## src/rtl/uart_pkg.sv

```systemverilog
// Shared constants and FSM state encoding for the UART receiver.
// The PARITY state exists only when UART_RX_PARITY_EN is defined.
package uart_pkg;

  localparam int unsigned OVERSAMPLE = 16;
  localparam int unsigned DATA_BITS  = 8;
  localparam int unsigned MID_SAMPLE = 8;

  typedef enum logic [2:0] {
    IDLE   = 3'd0,
    START  = 3'd1,
    DATA   = 3'd2,
`ifdef UART_RX_PARITY_EN
    PARITY = 3'd3,
`endif
    STOP   = 3'd4
  } state_t;

endpackage

```

## src/rtl/uart_baud_tick.sv

```systemverilog
// 16x-oversample tick generator: counts 0..BAUD_DIV-1 and pulses tick on wrap.
// A synchronous clear holds the count at zero.
module uart_baud_tick #(
  parameter int unsigned BAUD_DIV = 27
) (
  input  logic clk,
  input  logic reset,
  input  logic clr,
  output logic tick
);

  localparam logic [15:0] LAST = 16'(BAUD_DIV - 1);

  logic [15:0] cnt;

  assign tick = (cnt == LAST) && !clr;

  always_ff @(posedge clk or posedge reset) begin
    if (reset) begin
      cnt <= '0;
    end else if (clr || tick) begin
      cnt <= '0;
    end else begin
      cnt <= cnt + 16'd1;
    end
  end

endmodule

```

## src/rtl/uart_rx.sv

```systemverilog
// UART receiver, 16x oversampled, 8 data bits LSB first.
// Define UART_RX_PARITY_EN for an 8E1 frame; otherwise 8N1 with parity_err tied 0.
module uart_rx
  import uart_pkg::*;
#(
  parameter int unsigned BAUD_DIV = 27
) (
  input  logic       clk,
  input  logic       reset,
  input  logic       rx,
  output logic [7:0] rx_data,
  output logic       rx_valid,
  output logic       frame_err,
  output logic       parity_err,
  output logic       busy
);

  localparam logic [3:0] OS_LAST  = 4'(OVERSAMPLE - 1);
  localparam logic [3:0] MID_LAST = 4'(MID_SAMPLE - 1);
  localparam logic [2:0] BIT_LAST = 3'(DATA_BITS - 1);

  logic       rx_s1, rx_s2, rx_prev;
  logic [2:0] settle;
  logic       start_edge;

  state_t     state, state_next;
  logic       tick;
  logic       sample;
  logic [3:0] os_cnt;
  logic [2:0] bit_cnt;
  logic [7:0] shift_reg;

  // settle gates edge detection until rx_prev holds a real line sample,
  // so a line already low at reset release never looks like a start edge.
  always_ff @(posedge clk or posedge reset) begin
    if (reset) begin
      rx_s1   <= 1'b1;
      rx_s2   <= 1'b1;
      rx_prev <= 1'b1;
      settle  <= '0;
    end else begin
      rx_s1   <= rx;
      rx_s2   <= rx_s1;
      rx_prev <= rx_s2;
      settle  <= {settle[1:0], 1'b1};
    end
  end

  assign start_edge = settle[2] && rx_prev && !rx_s2;

  uart_baud_tick #(
    .BAUD_DIV(BAUD_DIV)
  ) u_baud_tick (
    .clk  (clk),
    .reset(reset),
    .clr  (state == IDLE),
    .tick (tick)
  );

  always_ff @(posedge clk or posedge reset) begin
    if (reset) begin
      state <= IDLE;
    end else begin
      state <= state_next;
    end
  end

  always_comb begin
    state_next = state;
    sample     = 1'b0;
    case (state)
      IDLE: begin
        if (start_edge) state_next = START;
      end
      START: begin
        if (tick && os_cnt == MID_LAST) begin
          sample     = 1'b1;
          state_next = rx_s2 ? IDLE : DATA;
        end
      end
      DATA: begin
        if (tick && os_cnt == OS_LAST) begin
          sample = 1'b1;
          if (bit_cnt == BIT_LAST) begin
`ifdef UART_RX_PARITY_EN
            state_next = PARITY;
`else
            state_next = STOP;
`endif
          end
        end
      end
`ifdef UART_RX_PARITY_EN
      PARITY: begin
        if (tick && os_cnt == OS_LAST) begin
          sample     = 1'b1;
          state_next = STOP;
        end
      end
`endif
      STOP: begin
        if (tick && os_cnt == OS_LAST) begin
          sample     = 1'b1;
          state_next = IDLE;
        end
      end
      default: state_next = IDLE;
    endcase
  end

  // os_cnt restarts at the mid-start sample, then wraps every 16 ticks
  // so later samples land in the middle of each bit.
  always_ff @(posedge clk or posedge reset) begin
    if (reset) begin
      os_cnt    <= '0;
      bit_cnt   <= '0;
      shift_reg <= '0;
      rx_data   <= '0;
      rx_valid  <= 1'b0;
      frame_err <= 1'b0;
    end else begin
      rx_valid  <= 1'b0;
      frame_err <= 1'b0;
      if (state == IDLE) begin
        os_cnt <= '0;
      end else if (tick) begin
        os_cnt <= (state == START && sample) ? '0 : os_cnt + 4'd1;
      end
      if (state == START) begin
        bit_cnt <= '0;
      end else if (state == DATA && sample) begin
        bit_cnt <= bit_cnt + 3'd1;
      end
      if (state == DATA && sample) begin
        shift_reg <= {rx_s2, shift_reg[7:1]};
      end
      if (state == STOP && sample) begin
        if (rx_s2) begin
          rx_data  <= shift_reg;
          rx_valid <= 1'b1;
        end else begin
          frame_err <= 1'b1;
        end
      end
    end
  end

`ifdef UART_RX_PARITY_EN
  logic par_bit;

  always_ff @(posedge clk or posedge reset) begin
    if (reset) begin
      par_bit    <= 1'b0;
      parity_err <= 1'b0;
    end else begin
      parity_err <= 1'b0;
      if (state == PARITY && sample) begin
        par_bit <= rx_s2;
      end
      if (state == STOP && sample && rx_s2) begin
        parity_err <= (par_bit != ^shift_reg);
      end
    end
  end
`else
  assign parity_err = 1'b0;
`endif

  assign busy = (state != IDLE);

endmodule

```

## config.mk

```make
export PLATFORM = ihp-sg13g2
export DESIGN_NAME = uart_rx
export DESIGN_NICKNAME = d
export VERILOG_FILES = /design/src/rtl/uart_pkg.sv /design/src/rtl/uart_baud_tick.sv /design/src/rtl/uart_rx.sv
export SDC_FILE = /design/constraint.sdc
export NUM_CORES = 1
export LEC_CHECK = 0
export BUFFER_PORTS_ARGS = -buffer_cell sg13g2_buf_1
export CORE_ASPECT_RATIO = 0.5
export CORE_MARGIN = 20
export CORE_UTILIZATION = 45
export CTS_CLUSTER_DIAMETER = 100
export DETAILED_ROUTE_END_ITERATION = 12
export GPL_TIMING_DRIVEN = 1
export PLACE_DENSITY_LB_ADDON = 0.3
export SYNTH_ARGS = -nofsm -noshare
export SYNTH_HDL_FRONTEND = slang
export SYNTH_SLANG_ARGS = --single-unit
```

## constraint.sdc

```tcl
create_clock -name clk -period 1.6 [get_ports clk]
set_input_delay 0.32 -clock clk [delete_from_list [all_inputs] [get_ports clk]]
set_output_delay 0.32 -clock clk [all_outputs]
set_load 0.01 [all_outputs]
```

### Word-level counts from Yosys, hierarchy flattened

Index checks and enable logic that the tools add are counted.

* bits in registers: 50
* bits of input ports: 3
* output and inout port bits: 12
* word-level logic and storage cells: 65

* add/sub/neg operators: 3
* eq/ne operators: 12
* multiplexer cells: 20
* reduce and logical (&&, ||, !) cells: 18

Operators by type and width (number)
* 3-bit 2-to-1 mux: 7
* 16-bit by 1-bit adder with 16-bit output (second input constant): 1
* 16-bit by 5-bit == test with 1-bit output (second input constant): 1
* 16-bit 2-to-1 mux: 1
* 4-bit 2-to-1 mux: 3
* 3-bit one-hot mux with 4 select lines: 1
* 2-bit inequality test (second input constant): 5
* 1-bit logical AND: 8
* 3-bit == test (second input constant): 2
* 1-bit 2-to-1 mux: 6
* 5-bit AND reduction: 1
* 4-bit by 1-bit adder with 4-bit output (second input constant): 1
* 4-bit by 3-bit == test with 1-bit output (second input constant): 1
* 4-bit == test (second input constant): 1
* 2-bit nonzero test: 2
* 3-bit by 1-bit adder with 3-bit output (second input constant): 1
* 3-bit by 1-bit == test with 1-bit output (second input constant): 1
* 3-bit by 2-bit == test with 1-bit output (second input constant): 1
* 3-bit logical NOT: 1
* 3-bit nonzero test: 1
* 1-bit logical NOT: 2
* 2-bit 2-to-1 mux: 1
* 1-bit one-hot mux with 2 select lines: 1
* 2-bit AND reduction: 1
* 2 further kinds: 2

### Longest topological paths before layout

Gate-level depths: netlist of the first run.

* depth after elaboration: 10
* mapped depth: 7
* depth with buffers taken out: 5

### Modules after synthesis

Synthesis of the first run repeated with hierarchy kept, for this count alone.

* cells, all modules: 208
* area, all modules: 4245.7 µm²

By module, submodules not included
* uart_rx: times used 1, cells each 122, area an instance 2719.8 µm², sequential area each 1665.6 µm²
* uart_baud_tick: times used 1, cells each 86, area an instance 1525.9 µm², sequential area each 783.8 µm²

### Worst setup path after synthesis of the first run

OpenSTA, ideal clock, no wires.

* path kind: reg2reg
* start: register u_baud_tick.cnt[8]
* end: register rx_data[0]
* setup time: 0.118 ns
* arrival: 1.070 ns
* data required time: 1.482 ns
* slack: 0.412 ns
* stages on the path, launching flop included: 7
* buffers on the path: 1
* period minus slack after synthesis: 1.188 ns
* path through: dfrbpq_1 -> or4_1 -> or4_1 -> nor4_2 -> nand3_1 -> buf_4 -> mux2_1

* word-level cells in the longest chain between the ends: 7
* elaborated cells on any way between the ends: 9
* classes of those cells: 1 x eq/ne; 3 x mux; 5 x reduce/logical

RTL lines
* from (decl): line uart_baud_tick.sv:14 `logic [15:0] cnt;`
* from (signal assigned): line uart_baud_tick.sv:24 `cnt <= cnt + 16'd1;`
* 16-bit by 5-bit == test with 1-bit output *: line uart_baud_tick.sv:16 `assign tick = (cnt == LAST) && !clr;`
* 1-bit logical AND *: line uart_baud_tick.sv:16
* 1-bit logical AND, on equally long branches: line uart_rx.sv:76, uart_rx.sv:82, uart_rx.sv:102
* 1-bit 2-to-1 mux, on equally long branches: line uart_rx.sv:76, uart_rx.sv:82, uart_rx.sv:102
* 1-bit one-hot mux with 2 select lines *: line uart_rx.sv:71 `case (state)`
* 1-bit logical AND *: line uart_rx.sv:137 `if (state == STOP && sample) begin`
* 2-bit AND reduction (no line) *
* to (signal assigned): line uart_rx.sv:139 `rx_data <= shift_reg;`
* to (decl): line uart_rx.sv:11 `output logic [7:0] rx_data,`

Mark *: on every way between the ends. The rest lies on a longest branch, timed or not.
A chain may end at the register's enable or synchronous reset.

### Worst setup path after layout of the first run

* start: register u_baud_tick.cnt[8]
* end: register rx_data[4]

The elaborated chain is that of the path after synthesis.

==> impl_results.md, run 1 <==
* Status: complete, no violations
* Most common cell after layout, fill and taps aside: dfrbpq_1
* Synth cell types at 32
* Routed Antenna Nets at 0
* Core Rows at 17
* Design Area, Final at 4480 µm²
* FF-to-FF Start: u_baud_tick.cnt[8]
* Max-fanout violation count at 0
* Die X at 176 µm
* Ys flop type: dfrbpq_1
* Leakage dissipation at 0.286 µW
* Clock root cell: buf_4
* Sequential cell area fraction in the yosys report at 0.584
* CP Max Fanout at 8
* Area Overhead vs Synth at 6.84%
* WL final at 5750 µm
* Reg2Reg Setup Slack at 0.19 ns
* Via count at 1527
* Setup-failing EPs final at 0
* Antenna violations before repair at 0
* IO Count at 15
* Ys Warns at 1
* Die area at 19100 µm²
* Input/output buffers at 13
* Cells after synthesis at 214
* DRC violations left at 0
* HPWL after detailed placement at 4280 µm
* Clk slew on worst S/H paths at 0.05 ns
* Max Root-Sink Buffers at 2
* Largest cells by area after synthesis: dfrbpq_1 58%, mux2_1 6.9%, nor2_1 5.2%
* Tmin final at 1.41 ns
* Largest register FFs at 16
* First-pass GRT wire length at 9540 µm
* CTS Sinks at 50
* Worst-path cell chain: or4_1 -> or4_1 -> nor4_2 -> nand3_1 -> buf_1 -> mux2_1
* Leading area contributor after synthesis: dfrbpq_1
* Min-delay src: rx
* H-tree levels at 3
* Kind of end point of the critical path: flop
* Hold depth at 2
* Switching Share at 0.177
* CTS buffer count at 9
* Tapcell count at 0
* DRT iter0 DRCs at 78
* HP Class: input port to flop
* Fillers at 487
* Crit path DAT at 1.53 ns
* Mapped Nets at 217
* Diode count at 0
* Drt via density at 6.08
* CTS tree: done
* Starting Density at 0.478
* Mean Syn Cell Area at 19.6 µm²
* Pwr dens at 573 nW/µm²
* Final net count at 250
* DRT Pass-1 Iters at 4
* Peak VDD IR at 0.00475 V
* Non-Filler Instances at 251
* Gr usage total at 0.0429
* Crit path kind: flop to flop
* Clock Power Share at 0.189
* Number of global-route vias before repair at 1645
* Placed cells at 236
* CP peak stage delay at 0.25 ns
* CP Launch Type: flop
* Most frequent cells in the layout: 50 x dfrbpq_1, 30 x nor2_1, 26 x buf_1
* Finished Core Util at 0.511
* Combinational share of power at 0.076
* # Post-CTS Setup Buffers at 0
* Reg power frac at 0.735
* Routability cong. at 0.463
* Post-DP Area at 4310 µm²
* Sum Neg Setup Slack at 0 ns
* Worst path slowest cell: or4_1
* Resize count post-CTS at 0
* Fmax at 0.709 GHz
* CP required at 1.72 ns
* FF+latch count, synth at 50
* Share of layout cells above drive strength 1 at 0.0558
* Die H at 108 µm
* Slew margin rel. at 0.879
* Hold Path End: rx_s1
* RSZ-0062 raised after global routing: no
* Hold buffers post-CTS at 0
* Largest net degree at the start of global routing at 9
* Post-route clock period utilization at 0.881
* Core area at 8760 µm²
* Setup Skew at 0.00516 ns
* Hold Fails Final Rpt at 0
* Top cell by count, worst path: or4_1
* Skew-Pair Late Insertion Delay at 0.24 ns
* Cell Area, Synth at 4190 µm²
* Top-area cell type share of the netlist area at 0.584
* Pins Over Slew Limit at 0
* Worst r2r path cells at 6
* Internal power at 2110 µW
* Number of max-cap violations at 0
* Net Sw Power at 453 µW
* Worst-Margin Slew at 0.303 ns
* Post-detailed-route wirelength per cell at 22.9 µm
* Total gr overflow at 0
* Worst r2r dst: rx_data[4]
==> metrics by stage <==
step           total power (µW)  setup slack, ns  hold WS [ns]
4_1_cts                    2580            0.178         0.180
3_3_place_gp               2090            0.248         0.184
6_report                   2560            0.190         0.189
2_1_floorplan              2040            0.198         0.184
3_5_place_dp               2100            0.198         0.184
5_1_grt                    2650           0.0323         0.162
==> power groups by stage <==
stage | registers [µW] | logic (µW) | clock network [µW]
after CTS | 1880 | 197 | 499
after global routing | 1890 | 222 | 535
after global placement | 1900 | 195 | 0
after floorplan | 1880 | 161 | 0
final | 1880 | 196 | 485
after detailed placement | 1900 | 196 | 0
==> cell usage after synthesis (5+ instances only) <==
cell      number
xnor2_1       10
nand2_1       14
nand4_1        7
nor2_1        30
and2_1         6
nor3_1         9
a21oi_1        5
xor2_1         8
dfrbpq_1      50
nand3_1        6
mux2_1        16
nor4_1         5
inv_1         13
==> worst max-delay path: cells and delay by family, from the launching register on <==
kind / cells / cell delay, ns
flip-flops: 1 / 0.22
AND/OR/NAND/NOR: 4 / 0.70
multiplexers: 1 / 0.18
buffers and inverters: 1 / 0.19
==> how the worst max path moves through the flow <==
stage                     slack, ns  cells after the start    endpoint          startpoint
final                          0.19                      6  rx_data[4]  u_baud_tick.cnt[8]
after global routing           0.03                      6  rx_data[7]  u_baud_tick.cnt[6]
after CTS                      0.18                      6  rx_data[4]  u_baud_tick.cnt[8]
after detailed placement       0.20                      6  rx_data[4]  u_baud_tick.cnt[8]
after global placement         0.25                      6  rx_data[7]  u_baud_tick.cnt[8]
after floorplan                0.20                      1  bit_cnt[0]               reset
==> routing by layer <==
metal   vias up  track usage  wire (µm)
Metal5        -            0         12
Metal4        2            0        100
Metal3       18       0.0720       2600
Metal2      674        0.103       3030
Metal1      833            -          -
==> cells by family (layout without fill, tap and decap cells) <==
family / count (synthesis) / after routing / synth area share
simple gates: 97 / 97 / 0.215
flops: 50 / 50 / 0.584
buf+inv: 19 / 56 / 0.0368
xor+xnor: 18 / 18 / 0.0623
mux: 16 / 16 / 0.0693
compound gates: 12 / 12 / 0.0286
other cells: 2 / 2 / 0.00346
==> cell type report <==
cell class / instances / area [µm²] / area share
clock buffer: 9 / 131 / 0.0292
inverter: 13 / 70.8 / 0.0158
timing repair buffer: 28 / 207 / 0.0462
tie: 2 / 14.5 / 0.00324
clock inverter: 6 / 32.7 / 0.00729
sequential: 50 / 2450 / 0.547
multi-input combinational: 143 / 1570 / 0.351
(Power assumes the default switching activity.)
==> inputs of run 2 (changes only) <==
--- a/config.mk
+++ b/config.mk
@@ -6,13 +6,13 @@
 export NUM_CORES = 1
 export LEC_CHECK = 0
 export BUFFER_PORTS_ARGS = -buffer_cell sg13g2_buf_1
-export CORE_ASPECT_RATIO = 0.5
 export CORE_MARGIN = 20
-export CORE_UTILIZATION = 45
+export CORE_UTILIZATION = 55
 export CTS_CLUSTER_DIAMETER = 100
 export DETAILED_ROUTE_END_ITERATION = 12
 export GPL_TIMING_DRIVEN = 1
 export PLACE_DENSITY_LB_ADDON = 0.3
+export RECOVER_POWER = 25
 export SYNTH_ARGS = -nofsm -noshare
 export SYNTH_HDL_FRONTEND = slang
 export SYNTH_SLANG_ARGS = --single-unit
==> run 2 against run 1 <==
Clock-buffer cell count is the same. Combinational power shrank 3%. Global-route usage increased by 0.75 points. Via count increased by 0.98%. Setup slack worse by 0.071 ns. Final cell count up 0.40%. Critical path type unchanged.
==> impl_results.md, run 2 (synthesis results as in run 1) <==
* Status: complete, no violations
* Hold buffers post-CTS at 0 (unchanged)
* Most frequent cells in the layout: 50 x dfrbpq_1, 30 x nor2_1, 29 x buf_1
* DRC violations left at 0 (unchanged)
* Routability cong. at 0.475 (+2.7%)
* Max Root-Sink Buffers at 2 (unchanged)
* Number of global-route vias before repair at 1612 (-2.0%)
* Kind of end point of the critical path: flop
* Die area at 16200 µm² (-15%)
* CTS buffer count at 9 (unchanged)
* Reg2Reg Setup Slack at 0.12 ns (-0.07 ns)
* Crit path DAT at 1.59 ns (+0.06 ns)
* Area Overhead vs Synth at 6.93% (about the same)
* RSZ-0062 raised after global routing: no
* Hold Fails Final Rpt at 0 (unchanged)
* H-tree levels at 3 (unchanged)
* Max layer used: Metal5
* Post-route clock period utilization at 0.925 (+0.0441)
* Crit path launch: u_baud_tick.cnt[8]
* Most common cell after layout, fill and taps aside: dfrbpq_1
* CP Max Fanout at 7 (-1)
* Peak VDD IR at 0.00490 V (+3.1%)
* Setup-failing EPs final at 0 (unchanged)
* Routed Metal4 length at 107 µm (+7.0%)
* Number of max-cap violations at 0 (unchanged)
* Total gr overflow at 0 (unchanged)
* First-pass GRT wire length at 9150 µm (-4.1%)
* FF-to-FF Start: u_baud_tick.cnt[8]
* Routed Antenna Nets at 0 (unchanged)
* Core Rows at 22 (+5)
* Largest register FFs at 16 (unchanged)
* Tmin final at 1.48 ns (+0.0706 ns)
* Post-DP Area at 4320 µm² (+0.13%)
* Share of layout cells above drive strength 1 at 0.0476 (-0.00816)
* CP Launch Type: flop
* Core area at 7220 µm² (-18%)
* Sum Neg Setup Slack at 0 ns (unchanged)
* Clk slew on worst S/H paths at 0.05 ns (about the same)
* DRT iter0 DRCs at 115 (+47%)
* Crit path kind: flop to flop
* Max-fanout violation count at 0 (unchanged)
* CP required at 1.71 ns (about the same)
* Largest net degree at the start of global routing at 9 (unchanged)
* WL final at 5460 µm (-5.0%)
* Gr usage total at 0.0505 (+0.00753)
* CTS Sinks at 50 (unchanged)
* Worst path slowest cell: nand4_1
* Clock root cell: buf_4
* Setup Skew at 0.00561 ns (+0.000441 ns)
* Fillers at 363 (-25%)
* Reg area at 2450 µm² (unchanged)
* Input/output buffers at 13 (unchanged)
* Worst-Margin Slew at 0.296 ns (-0.00689 ns)
* Multi-input combinational cell area at 1570 µm² (unchanged)
* Pwr dens at 568 nW/µm² (-0.81%)
* Min-delay src: settle[0]
* CTS tree: done
* Drt via density at 6.12 (+0.58%)
* HP Class: flop to flop
* Resize count post-CTS at 0 (unchanged)
* Post-detailed-route wirelength per cell at 21.7 µm (-5.4%)
* Fmax at 0.676 GHz (-4.8%)
* Antenna violations before repair at 0 (unchanged)
* DRT Pass-1 Iters at 4 (unchanged)
* CP peak stage delay at 0.32 ns (+0.07 ns)
* Diode count at 0 (unchanged)
* Die X at 127 µm (-28%)
* Pins Over Slew Limit at 0 (unchanged)
* Metal3 wire length at 2390 µm (-8.0%)
* # Post-CTS Setup Buffers at 0 (unchanged)
* Leakage dissipation at 0.191 µW (-33%)
* Routed Metal2 length at 2950 µm (-2.8%)
* Design Area, Final at 4480 µm² (about the same)
* Overall power at 2550 µW (-0.73%)
* Die H at 127 µm (+18%)
* Skew-Pair Late Insertion Delay at 0.23 ns (about the same)
* Via count at 1542 (+0.98%)
* IO Count at 15 (unchanged)
* Starting Density at 0.580 (+0.102)
* Slew margin rel. at 0.882 (+0.00275)
* HPWL after detailed placement at 4190 µm (-2.2%)
* Tapcell count at 0 (unchanged)
* Final net count at 251 (+0.40%)
* Worst-path cell chain: or4_1 -> nor4_1 -> nand4_1 -> buf_1 -> mux2_1
-- run 2: worst max-delay path: cells and delay by family (launching register included) --
family	cells	cell delay, ns
and+or+nand+nor	3	0.74
DFF	1	0.22
buffers and inverters	1	0.24
muxes	1	0.17
-- run 2: through the flow --
step | util | setup WS, ns | hold slack (ns) | std cells
floorplan | - | 0.198 | 0.184 | 214
global placement | 0.598 | 0.204 | 0.185 | 237
detailed placement | 0.598 | 0.132 | 0.184 | 237
CTS | 0.621 | 0.112 | 0.191 | 252
global route | 0.620 | 0.00269 | 0.190 | 252
finish | 0.620 | 0.120 | 0.197 | 252
-- run 2: worst paths after layout --
path                                endpoint  depth (start not counted)
worst max-delay path            shift_reg[4]                          5
worst min-delay path               settle[1]                          0
worst max register to register  shift_reg[4]                          5
worst min register to register     settle[1]                          0
max in group asynchronous          os_cnt[0]                          4
min in group asynchronous              rx_s1                          2
-- run 2: layer usage --
metal,GRT usage,up-vias
Metal1,-,836
Metal2,0.128,679
Metal3,0.0800,24
Metal4,0,3
Metal5,0,-
-- run 2: area by class of cell --
type                            count  area share
Tie cell                            2     0.00324
Sequential cell                    50       0.547
Timing Repair Buffer               29      0.0470
Multi-Input combinational cell    143       0.351
Clock inverter                      6     0.00729
Inverter                           13      0.0158
Clock buffer                        9      0.0291
-- run 2: power by group --
group,total (µW),internal (µW),switching [µW]
Sequential,1880,1810,74.2
Combinational,190,84.3,105
Clock,476,218,258
==> inputs of run 3 (changes only) <==
--- a/config.mk
+++ b/config.mk
@@ -6,6 +6,8 @@
 export NUM_CORES = 1
 export LEC_CHECK = 0
 export BUFFER_PORTS_ARGS = -buffer_cell sg13g2_buf_1
+export CAP_MARGIN = 20
+export CORE_ASPECT_RATIO = 0.6
 export CORE_MARGIN = 20
 export CORE_UTILIZATION = 55
 export CTS_CLUSTER_DIAMETER = 100
==> run 3 against run 2 <==
Via count up 0.84%. Cell area up 0.12%. Clock-buffer cell count unchanged. Register-to-register slack better by 0.03 ns. Non-clock buffer count unchanged. Worst hold slack worse by 0.0034 ns. Flip-flop and latch count unchanged. First-iteration DRC count down 41%. Die area up 1.4%. Sequential power about the same. Total power up 0.98%. Critical path type unchanged. Core utilization up 0.14 points.
==> impl_results.md, run 3 (synthesis results as in run 1) <==
* Worst-path cell chain: or4_1 -> or4_1 -> nor4_2 -> nand3_1 -> buf_1 -> mux2_1
* Number of global-route vias before repair at 1745 (+8.3%)
* Slew margin rel. at 0.879 (-0.00325)
* WP buf/inv at 1 (unchanged)
* Number of max-cap violations at 0 (unchanged)
* Min-delay src: rx
* Largest register FFs at 16 (unchanged)
* FF-to-FF Start: u_baud_tick.cnt[8]
* Pwr dens at 573 nW/µm² (+0.86%)
* Worst r2r path cells at 6 (+1)
* Routability cong. at 0.473 (-0.46%)
* Hold Fails Final Rpt at 0 (unchanged)
* HP Class: input port to flop
* Antenna violations before repair at 0 (unchanged)
* Metal3 wire length at 3270 µm (+37%)
* Most common cell after layout, fill and taps aside: dfrbpq_1
* Via count at 1555 (+0.84%)
* Hold buffers post-CTS at 0 (unchanged)
* Crit path DAT at 1.56 ns (-0.03 ns)
* Drt via density at 6.17 (+0.84%)
* Largest net degree at the start of global routing at 9 (unchanged)
* CTS tree: done
* Peak VDD IR at 0.00528 V (+7.7%)
* Die X at 153 µm (+20%)
* CP peak stage delay at 0.26 ns (-0.06 ns)
* Top cell by count, worst path: or4_1
* H-tree levels at 3 (unchanged)
* First-pass GRT wire length at 10200 µm (+11%)
* Most frequent cells in the layout: 50 x dfrbpq_1, 30 x nor2_1, 26 x buf_1
* Gr usage total at 0.0559 (+0.00547)
* Worst r2r dst: rx_data[2]
* Setup-failing EPs final at 0 (unchanged)
* Sum Neg Setup Slack at 0 ns (unchanged)
* Worst-Margin Slew at 0.304 ns (+0.00816 ns)
* Leakage dissipation at 0.187 µW (-2.0%)
* CTS buffer count at 9 (unchanged)
* # Post-CTS Setup Buffers at 0 (unchanged)
* Hold Path End: rx_s1
* Post-detailed-route wirelength per cell at 24.1 µm (+11%)
* Clock root cell: buf_4
* RSZ-0062 raised after global routing: no
* Reg2Reg Setup Slack at 0.15 ns (+0.03 ns)
* Hold depth at 2 (+2)
* Skew-Pair Late Insertion Delay at 0.24 ns (about the same)
* Fmax at 0.688 GHz (+1.8%)
* Diode count at 0 (unchanged)
* DRT Pass-1 Iters at 4 (unchanged)
* Kind of end point of the critical path: flop
* Input/output buffers at 13 (unchanged)
* CTS Sinks at 50 (unchanged)
* Max-fanout violation count at 0 (unchanged)
* Tmin final at 1.45 ns (-0.0269 ns)
* Overall power at 2570 µW (+0.98%)
* Area Overhead vs Synth at 7.06%
* Crit path max-delay family: simple AND/OR/NAND/NOR gates
* Resize count post-CTS at 0 (unchanged)
* CP required at 1.71 ns (about the same)
* Total gr overflow at 0 (unchanged)
* Pins Over Slew Limit at 0 (unchanged)
* Status: complete, no violations
* Setup Skew at 0.00976 ns (+0.00415 ns)
* Clk slew on worst S/H paths at 0.05 ns (about the same)
* Share of layout cells above drive strength 1 at 0.0595 (+0.0119)
* Final net count at 251 (unchanged)
* CP Launch Type: flop
* Routed Antenna Nets at 0 (unchanged)
* Starting Density at 0.581 (+0.000583)
* WL final at 6090 µm (+11%)
* Core area at 7220 µm² (-0.10%)
* DRC violations left at 0 (unchanged)
* Core Rows at 17 (-23%)
* Die area at 16400 µm² (+1.4%)
* IO Count at 15 (unchanged)
* Worst path slowest cell: or4_1
* Max layer used: Metal4
* Routed Metal2 length at 2740 µm (-7.2%)
* CP Max Fanout at 8 (+1)
* Crit path kind: flop to flop
* DRT iter0 DRCs at 68 (-41%)
* Post-route clock period utilization at 0.908 (-0.0168)
* Max Root-Sink Buffers at 2 (unchanged)
* HPWL after detailed placement at 4750 µm (+13%)
* Routed Metal4 length at 78 µm (-27%)
* Die H at 108 µm (-15%)
* Tapcell count at 0 (unchanged)
run 3: report_power, final:
part           total, µW  internal, µW  switching (µW)
clock network        489           219             270
registers           1880          1810            78.6
logic                198          85.6             113
total               2570          2110             461
run 3: cell type report:
type	instances	area, µm²
Multi-Input combinational cell	143	1570
Timing Repair Buffer	29	216
Fill cell	378	2730
Tie cell	2	14.5
Sequential cell	50	2450
Inverter	13	70.8
Clock inverter	6	32.7
Clock buffer	9	131
run 3: worst reg2reg max path, stage by stage, from the launching register on:
cell and delay (ns):
dfrbpq_1 0.22, or4_1 0.26, or4_1 0.22, nor4_2 0.13, nand3_1 0.10, buf_1 0.21, mux2_1 0.19
run 3: stage by stage:
stage               instance area, µm²  setup slack (ns)   util  std cells  hold slack (ns)
floorplan                         4190             0.198      -        214            0.184
global placement                  4320             0.223  0.599        237            0.184
detailed placement                4320             0.166  0.599        237            0.185
CTS                               4490             0.146  0.622        252            0.182
global route                      4490            0.0130  0.622        252            0.169
finish                            4490             0.147  0.622        252            0.193
run 3: routing by layer:
layer / track usage / vias up
Metal5: 0 / -
Metal4: 0 / 0
Metal3: 0.107 / 20
Metal2: 0.118 / 700
Metal1: - / 835
run 3: how the worst max path moves through the flow:
stage	end	start	depth (start not counted)	slack [ns]
2_1_floorplan	bit_cnt[0]	reset	1	0.20
3_3_place_gp	rx_data[6]	u_baud_tick.cnt[8]	6	0.22
3_5_place_dp	rx_data[3]	u_baud_tick.cnt[8]	6	0.17
4_1_cts	rx_data[3]	u_baud_tick.cnt[8]	6	0.15
5_1_grt	rx_data[3]	u_baud_tick.cnt[11]	6	0.01
6_report	rx_data[2]	u_baud_tick.cnt[8]	6	0.15
